`src/rtl/alu_issue_ctrl.sv`:
```
// alu_issue_ctrl: sequences one ALU operation at a time, holding operands for a settle time and returning Z.
// Optional macro ALU_ISSUE_DIV0_CHECK_EN traps div-by-zero (op 15, B==0) with rsp_err instead of issuing it.
module alu_issue_ctrl #(
    parameter int DATA_WIDTH  = 32,
    parameter int SEL_WIDTH   = 16,
    parameter int OP_WAIT     = 0,
    parameter int MULDIV_WAIT = 4
) (
    input  logic                  clock,
    input  logic                  clear,
    input  logic                  req_valid,
    output logic                  req_ready,
    input  logic [SEL_WIDTH-1:0]  req_op,
    input  logic [DATA_WIDTH-1:0] req_a,
    input  logic [DATA_WIDTH-1:0] req_b,
    output logic [DATA_WIDTH-1:0] alu_a,
    output logic [DATA_WIDTH-1:0] alu_b,
    output logic [SEL_WIDTH-1:0]  alu_sel,
    input  logic [DATA_WIDTH-1:0] alu_zhigh,
    input  logic [DATA_WIDTH-1:0] alu_zlow,
    output logic                  rsp_valid,
    input  logic                  rsp_ready,
    output logic [DATA_WIDTH-1:0] rsp_hi,
    output logic [DATA_WIDTH-1:0] rsp_lo,
    output logic                  rsp_err,
    output logic                  busy
);
    localparam int MAXW = OP_WAIT > MULDIV_WAIT ? OP_WAIT : MULDIV_WAIT;
    localparam int CW   = $clog2(MAXW + 1) + 1;

    typedef enum logic [1:0] {IDLE, ISSUE, WAIT, RESP} state_t;
    state_t state, state_nx;
    logic [CW-1:0] cnt;
    logic take, legal, muldiv, trap, active;

    assign take   = req_valid && state == IDLE;
    assign legal  = req_op != '0 && req_op <= SEL_WIDTH'(15);
    assign muldiv = req_op == SEL_WIDTH'(14) || req_op == SEL_WIDTH'(15);
    assign active = state == ISSUE || state == WAIT;
`ifdef ALU_ISSUE_DIV0_CHECK_EN
    assign trap = !legal || (req_op == SEL_WIDTH'(15) && req_b == '0);
`else
    assign trap = !legal;
`endif

    assign req_ready = state == IDLE;
    assign rsp_valid = state == RESP;
    assign busy      = state != IDLE;

    always_comb begin
        state_nx = state;
        case (state)
            IDLE:        state_nx = take ? (trap ? RESP : ISSUE) : IDLE;
            ISSUE, WAIT: state_nx = cnt == '0 ? RESP : WAIT;
            RESP:        state_nx = rsp_ready ? IDLE : RESP;
            default:     state_nx = IDLE;
        endcase
    end

    // alu_sel is a register so an asynchronous clear drops it to 0 at once
    always_ff @(posedge clock or posedge clear) begin
        if (clear) begin
            state   <= IDLE;
            cnt     <= '0;
            alu_a   <= '0;
            alu_b   <= '0;
            alu_sel <= '0;
            rsp_hi  <= '0;
            rsp_lo  <= '0;
            rsp_err <= 1'b0;
        end else begin
            state <= state_nx;
            if (take && trap) begin
                rsp_hi  <= '0;
                rsp_lo  <= '0;
                rsp_err <= 1'b1;
            end else if (take) begin
                alu_a   <= req_a;
                alu_b   <= req_b;
                alu_sel <= req_op;
                cnt     <= muldiv ? CW'(MULDIV_WAIT) : CW'(OP_WAIT);
            end
            if (active && cnt == '0) begin
                rsp_hi  <= alu_zhigh;
                rsp_lo  <= alu_zlow;
                rsp_err <= 1'b0;
                alu_sel <= '0;
            end else if (active) begin
                cnt <= cnt - 1'b1;
            end
        end
    end
endmodule

```
`config.mk`:
```
export PLATFORM = ihp-sg13g2
export DESIGN_NAME = alu_issue_ctrl
export DESIGN_NICKNAME = d
export VERILOG_FILES = /design/src/rtl/alu_issue_ctrl.sv
export SDC_FILE = /design/constraint.sdc
export NUM_CORES = 1
export LEC_CHECK = 0
export ABC_AREA = 1
export BUFFER_PORTS_ARGS = -buffer_cell sg13g2_buf_2
export CORE_ASPECT_RATIO = 1.5
export CORE_MARGIN = 20
export CORE_UTILIZATION = 46
export CTS_BUF_LIST = sg13g2_buf_2
export CTS_CLUSTER_DIAMETER = 40
export CTS_CLUSTER_SIZE = 8
export DETAILED_ROUTE_END_ITERATION = 8
export PLACE_DENSITY = 0.88
export RECOVER_POWER = 50
export SKIP_CTS_REPAIR_TIMING = 1
export SLEW_MARGIN = 30
export SYNTH_ARGS = -nofsm -noshare
export SYNTH_HDL_FRONTEND = slang
export SYNTH_SLANG_ARGS = --single-unit
```
`constraint.sdc`:
```
create_clock -name clock -period 3.6 [get_ports clock]
set_input_delay 0.72 -clock clock [delete_from_list [all_inputs] [get_ports clock]]
set_output_delay 0.72 -clock clock [all_outputs]
set_load 0.05 [all_outputs]
```
==> results by group, run 1 <==
Timing
  – Fin crit share: around 50%
  – Min Hold Slack: ~0.28 ns
  – Worst-margin pin slew: about 0.43 ns
  – Setup violations, final: 0
  – Fin. Hold Viols: 0
  – Unrepaired setup endpoints after global routing: false
  – Fin crit period: roughly 1.8 ns
  – Setup tns final: 0 ns
  – Clock Skew: ~0.018 ns
  – Slew margin rel.: between 80% and 90%
  – Pins over their fanout limit: 1
  – Fmax: between 0.5 and 0.6 GHz
  – Final Max Slew Viols: 0

Worst setup path
  – CP delay by family, top: buffers and inverters
  – R2r endpoint: rsp_lo[10]
  – CP max stage delay: between 0.15 and 0.2 ns
  – Reg-to-Reg Start: state[0]
  – CP Max Fanout: 8
  – Buf/Inv on CP: 7
  – Cells on worst reg2reg path: 14
  – Crit path launch type: flip-flop
  – Crit-path slowest cell: dfrbpq_1
  – Critical path type: flip-flop to flip-flop
  – Worst Setup End Kind: flip-flop
  – Crit path depth: 14
  – Data arrival, critical path: between 2 and 2.5 ns
  – WP data required: between 3 and 4 ns
  – FF-to-FF setup slack: roughly 1.8 ns
  – Crit-path cells: nor2_1, inv_4, nand2_1, inv_1, nand2b_2, nor2_1, nand2_1, inv_1, buf_1, buf_1, buf_1, buf_1, nand2_1, nand2_1

Clock network
  – Clock root buffer: buf_2
  – Worst-Skew Late Latency: between 0.4 and 0.5 ns
  – Worst-path clk slew: 0.06 ns
  – CTS Sinks: 151
  – CTS tree: built
  – Total CTS buffers: 49
  – Clock Tree Buf Depth: 3
  – H-Tree Depth: 5

Synth
  – Top post-synthesis cells by area: dfrbpq_1 (61%), nand2_1 (12%), nand3_1 (5.4%), o21ai_1 (4.8%), buf_8 (3.7%)
  – Top cell type's share of synthesized area: between 60% and 70%
  – Cell Area, Synth: between 10000 and 15000 um2
  – Syn_area_per_cell: 18.3 um2
  – Synth Flop Type: dfrbpq_1
  – FF+latch count, synth: around 150
  – Cell with the most instances after synthesis: nand2_1
  – Syn Nets: between 800 and 900
  – Yosys top cell by area: dfrbpq_1
  – Post-synth top cells: nand2_1 (201), dfrbpq_1 (151), inv_1 (72), nand3_1 (72), o21ai_1 (64)
  – Yosys warnings: 1
  – Register area share after synthesis: 61.5%
  – Netlist cell types: 23
  – Cells after synthesis: between 600 and 700

Placed design
  – Placer congestion estimate: about 0.59
  – Hpwl dp: approximately 23000 um
  – Inst Count DP: around 990
  – Buffers on Ports: 295

Floorplan
  – Die X: 172 um
  – DIE HEIGHT: roughly 240 um
  – Rows: a little over 50
  – Initial core utilization: between 40% and 50%
  – Die Area: 41000 um2
  – Core ar.: roughly 25000 um2
  – Tap cells: 0
  – I/O pin count: roughly 300

Worst hold path
  – Hold WC Path Type: flip-flop to flip-flop
  – Hold path depth: 1
  – WHS Endpoint: alu_sel[14]
  – Hold path startpoint: alu_sel[14]

Global routing
  – Initial antenna violation count: 0
  – Vias in the first global route: 5622
  – Tot GR Track Use: roughly 8.8%
  – First-pass GRT wire length: between 40000 and 50000 um
  – Largest net degree at the start of global routing: 17
  – Global route overflow: 0

Power
  – Final Power: approximately 4800 uW
  – Leak: 0.743 uW
  – Cell Pwr Density: about 320 nW/um2
  – Peak supply drop: between 4000 and 5000 uV

Routing
  – DR vias/cell: around 5.2
  – Routed wire length: ~28000 um
  – Wire length per cell: roughly 26 um
  – DRT iter0 DRCs: between 200 and 300
  – DRC viols: 0
  – Routed Antenna Nets: 0
  – Vias: 5429
  – Initial DRT Pass Iterations: 4

Layout
  – Number of diodes: 0
  – Area growth from synthesis to layout: 22.1%
  – Non-Filler Instances: ~1100
  – Nets: around 1200
  – Layout cell share with drive strength beyond 1: roughly 31%

Outcome
  – Outcome: complete, but fails checks
  – Failing checks: max-fanout violations

Run
  – Max-Cap Viols: 0
worst max path at each step:
stage	start	end	slack, ns
after detailed placement	req_op[8]	alu_b[2]	1.38
final	state[0]	rsp_lo[10]	1.75
after global routing	state[0]	rsp_lo[0]	1.52
after global placement	req_op[8]	alu_b[5]	1.44
after floorplan	clear	alu_a[0]	0.1
after CTS	req_op[8]	alu_b[2]	1.82
where the power goes:
part	total, uW	internal [uW]	switching (uW)
Sequential	2790	2690	93.7
Clock	671	275	396
Combinational	1310	376	936
per-stage QoR:
| step | setup WS [ns] | utilization (%) | cell area, um2 |
|---|---|---|---|
| floorplan | 0.0993 | - | 12000 |
| global placement | 1.44 | 56.5 | 14300 |
| detailed placement | 1.38 | 56.5 | 14300 |
| CTS | 1.82 | 58.4 | 14800 |
| global route | 1.52 | 57.9 | 14700 |
| finish | 1.75 | 57.9 | 14700 |
cells by family after synthesis:
kind of cell	Yosys count	synth area share (%)
and+or+nand+nor	320	21.5
AOI/OAI and AO/OA	70	5.29
DFF	151	61.5
buffers and inverters	116	11.8
state kept, by name (all words and copies together) (netlist names):
signal,count
alu_b,32
cnt,4
state,2
rsp_hi,32
alu_sel,16
alu_a,32
rsp_err,1
rsp_lo,32
cells in the final DEF (no fill, tap or decap):
cell / instances
a22oi_1: 1
nand2b_2: 1
nor3_1: 2
nor2b_1: 2
nand2_1: 206
inv_2: 1
o21ai_1: 64
nand2b_1: 1
dfrbpq_1: 151
nor2b_2: 10
buf_2: 303
nand2_2: 9
nor2_1: 16
buf_1: 120
inv_4: 1
nand4_1: 1
a21oi_1: 5
nand3_1: 72
inv_1: 84
cell type report:
class / instances / area (um2)
clock buffer: 49 / 445
inverter: 77 / 426
sequential: 151 / 7400
multi-input combinational: 390 / 3200
clock inverter: 9 / 49.0
timing repair buffer: 374 / 3180
fill: 1385 / 10700
per-layer routing:
metal | vias up | GRT usage [%] | part of all wire, % | wire [um]
Metal5 | - | 0 | 0 | 0
Metal3 | 76 | 14.2 | 46 | 12800
Metal1 | 2943 | - | - | -
Metal4 | 0 | 0.333 | 2.1 | 591
Metal2 | 2410 | 21.5 | 52 | 14400
(Power assumes the default switching activity.)
==> run 2, diff against run 1 <==
--- a/config.mk
+++ b/config.mk
@@ -5,16 +5,16 @@
 export SDC_FILE = /design/constraint.sdc
 export NUM_CORES = 1
 export LEC_CHECK = 0
-export ABC_AREA = 1
+export ABC_AREA = 0
 export BUFFER_PORTS_ARGS = -buffer_cell sg13g2_buf_2
 export CORE_ASPECT_RATIO = 1.5
 export CORE_MARGIN = 20
-export CORE_UTILIZATION = 46
+export CORE_UTILIZATION = 50
 export CTS_BUF_LIST = sg13g2_buf_2
 export CTS_CLUSTER_DIAMETER = 40
 export CTS_CLUSTER_SIZE = 8
 export DETAILED_ROUTE_END_ITERATION = 8
-export PLACE_DENSITY = 0.88
+export PLACE_DENSITY = 0.91
 export RECOVER_POWER = 50
 export SKIP_CTS_REPAIR_TIMING = 1
 export SLEW_MARGIN = 30
==> constraint.sdc (replaced) <==
create_clock -name clock -period 1.9 [get_ports clock]
set_input_delay 0.38 -clock clock [delete_from_list [all_inputs] [get_ports clock]]
set_output_delay 0.38 -clock clock [all_outputs]
set_load 0.05 [all_outputs]
==> results by group, run 2 <==
Global routing
  – Largest net degree at the start of global routing: 17
  – Tot GR Track Use: roughly a tenth
  – Initial antenna violation count: 0
  – Vias in the first global route: ~5300
  – First-pass GRT wire length: just over 40000 um
  – Global route overflow: 0

Worst setup path
  – Data arrival, critical path: 1.90 ns
  – Worst Setup End Kind: flip-flop
  – CP max stage delay: roughly 0.30 ns
  – Most frequent CP cell: buf_1
  – Critical path type: flip-flop to flip-flop
  – CP Max Fanout: 8
  – CP delay by family, top: buffers and inverters
  – Crit-path cells: xnor2_1, nor4_2, buf_2, buf_1, buf_1, nand2_2, a21oi_1
  – Crit-path slowest cell: buf_1
  – Buf/Inv on CP: 3
  – Crit path launch type: flip-flop
  – WP data required: between 2 and 2.5 ns

Timing
  – Worst-margin pin slew: between 0.3 and 0.4 ns
  – Fmax: just over 0.6 GHz
  – Fin crit share: ~85%
  – Clock Skew: around 0.024 ns
  – Pins over their fanout limit: 1
  – Fin crit period: around 1.6 ns
  – Setup tns final: 0 ns
  – Setup violations, final: 0
  – Unrepaired setup endpoints after global routing: false
  – Fin. Hold Viols: 0
  – Slew margin rel.: 86.3%
  – Final Max Slew Viols: 0

Power
  – Comb pwr share: between 30% and 40%
  – Psw: a little over 3000 uW
  – Seq pwr share: approximately 55%
  – Cell Pwr Density: 663 nW/um2
  – Leak: 0.631 uW
  – Switching part of the total power: 31.9%
  – Final Power: 9690 uW
  – Peak supply drop: about 21000 uV
  – Internal Power: around 6600 uW
  – Clock share of power: 13.4%

Outcome
  – Outcome: complete, but fails checks
  – Failing checks: max-fanout violations

Synth
  – Top cell type's share of synthesized area: between 60% and 70%
  – Yosys warnings: 1
  – FF+latch count, synth: about 150
  – Netlist cell types: 27
  – Syn_area_per_cell: approximately 23 um2
  – Syn Nets: approximately 660
  – Cells after synthesis: a little over 500
  – Cell with the most instances after synthesis: dfrbpq_1
  – Cell Area, Synth: 12000 um2
  – Yosys top cell by area: dfrbpq_1
  – Post-synth top cells: dfrbpq_1 (151), nand2_1 (75), mux2_1 (64)
  – Top post-synthesis cells by area: dfrbpq_1 (62%), mux2_1 (9.7%), nand2_2 (5.5%), buf_16 (4.9%), nand2_1 (4.6%)
  – Register area share after synthesis: about three fifths
  – Synth Flop Type: dfrbpq_1

Layout
  – Commonest non-fill, non-tap cell in the layout: buf_2
  – Nets: 1044
  – Layout cell share with drive strength beyond 1: about two fifths
  – Area growth from synthesis to layout: 22.3%
  – Number of diodes: 0
  – # fillers: 1166
  – Most frequent cells in the layout: buf_2 (285), dfrbpq_1 (151), buf_1 (133), nand2_1 (75), mux2_1 (64)

Floorplan
  – Core ar.: 23300 um2
  – DIE HEIGHT: approximately 230 um
  – Die Area: roughly 38000 um2
  – Die X: around 170 um
  – Rows: 49
  – I/O pin count: 296
  – Initial core utilization: between 50% and 60%
  – Tap cells: 0

Placed design
  – Hpwl dp: roughly 23000 um
  – Buffers on Ports: 295
  – Placer congestion estimate: 0.636

Routing
  – Wire length per cell: approximately 32 um
  – Initial DRT Pass Iterations: 4
  – Vias: between 5000 and 6000
  – Routed Antenna Nets: 0
  – DRC viols: 0
  – Routed wire length: roughly 29000 um
  – DR vias/cell: 5.63
  – DRT iter0 DRCs: around 260

Worst hold path
  – Hold WC Path Type: input pin to flip-flop

Clock network
  – Worst-Skew Late Latency: 0.42 ns
  – Worst-path clk slew: approximately 0.060 ns
  – CTS Sinks: between 150 and 200
  – Clock Tree Buf Depth: 3
  – H-Tree Depth: 5
  – CTS tree: built
  – Total CTS buffers: 49
  – Clock root buffer: buf_2

Run
  – Max-Cap Viols: 0
==> run 2: changes by cell type after synthesis, moves of 5 or more <==
cell,previous run,this run
inv_1,72,3
and2_1,0,15
nor2b_2,10,0
o21ai_1,64,10
nand2_2,14,60
mux2_1,0,64
nand2_1,201,75
a21oi_1,5,60
a21oi_2,0,6
nor2_1,14,1
buf_8,19,10
buf_16,8,13
nand3_1,72,8
==> run 2: cells by family (layout without fill, tap and decap cells) <==
logic type / Yosys count / in the layout / synth area share (%)
AO/OA/AOI/OAI: 77 / 77 / 6.15
AND/OR/NAND/NOR: 179 / 179 / 14.0
buffers and inverters: 37 / 431 / 8.13
flip-flops: 151 / 151 / 61.9
multiplexers: 64 / 64 / 9.71
XOR/XNOR: 1 / 1 / 0.121
==> run 2: power by group through the flow <==
stage          Clock, uW  Combinational, uW  Sequential (uW)
2_1_floorplan          0               1850             6280
6_report            1300               3040             5350
4_1_cts             1310               3150             5360
3_5_place_dp           0               3150             5430
5_1_grt             1450               3300             5380
3_3_place_gp           0               3060             5410
==> run 2: cell type report <==
type                            instances  area (um2)  area share [%]
Sequential cell                       151        7400            50.6
Multi-Input combinational cell        321        3580            24.5
Timing Repair Buffer                  370        3130            21.4
Clock buffer                           49         445            3.04
Clock inverter                          9        49.0           0.335
Inverter                                3        16.3           0.112
==> run 2: final timing paths <==
path | end | cells past startpoint | from | slack [ns]
hold reg to reg | alu_sel[15] | 1 | alu_sel[15] | 0.27
setup reg to reg | rsp_hi[18] | 7 | state[1] | 0.28
setup / recovery | rsp_hi[18] | 7 | state[1] | 0.28
min in group asynchronous | alu_a[26] | 2 | clear | 0.38
max in group asynchronous | rsp_hi[5] | 5 | clear | 0.86
hold / removal | rsp_hi[26] | 3 | alu_zhigh[26] | 0.12
==> run 2: worst reg2reg max path, stage delays in order (launching register included) <==
cell	delay [ns]
dfrbpq_1	0.21
xnor2_1	0.24
nor4_2	0.18
buf_2	0.14
buf_1	0.24
buf_1	0.30
nand2_2	0.09
a21oi_1	0.08
==> run 2: through the flow <==
stage	instance area [um2]	utilization (%)	cells	hold WS, ns	worst slack (ns)
floorplan	12000	-	509	0.282	0.604
global placement	14300	61.2	843	0.265	0.288
detailed placement	14300	61.3	845	0.264	0.228
CTS	14800	63.4	903	0.0961	0.249
global route	14600	62.8	903	0.0498	0.125
finish	14600	62.8	903	0.119	0.279
==> run 2: metal layers <==
| layer | share of wire, % | wire length [um] | up-vias | GRT usage [%] |
|---|---|---|---|---|
| Metal2 | 54 | 15500 | 2395 | 25.9 |
| Metal5 | 0 | 0 | - | 0 |
| Metal3 | 44 | 12500 | 82 | 14.9 |
| Metal4 | 2.5 | 719 | 0 | 0.277 |
| Metal1 | - | - | 2603 | - |
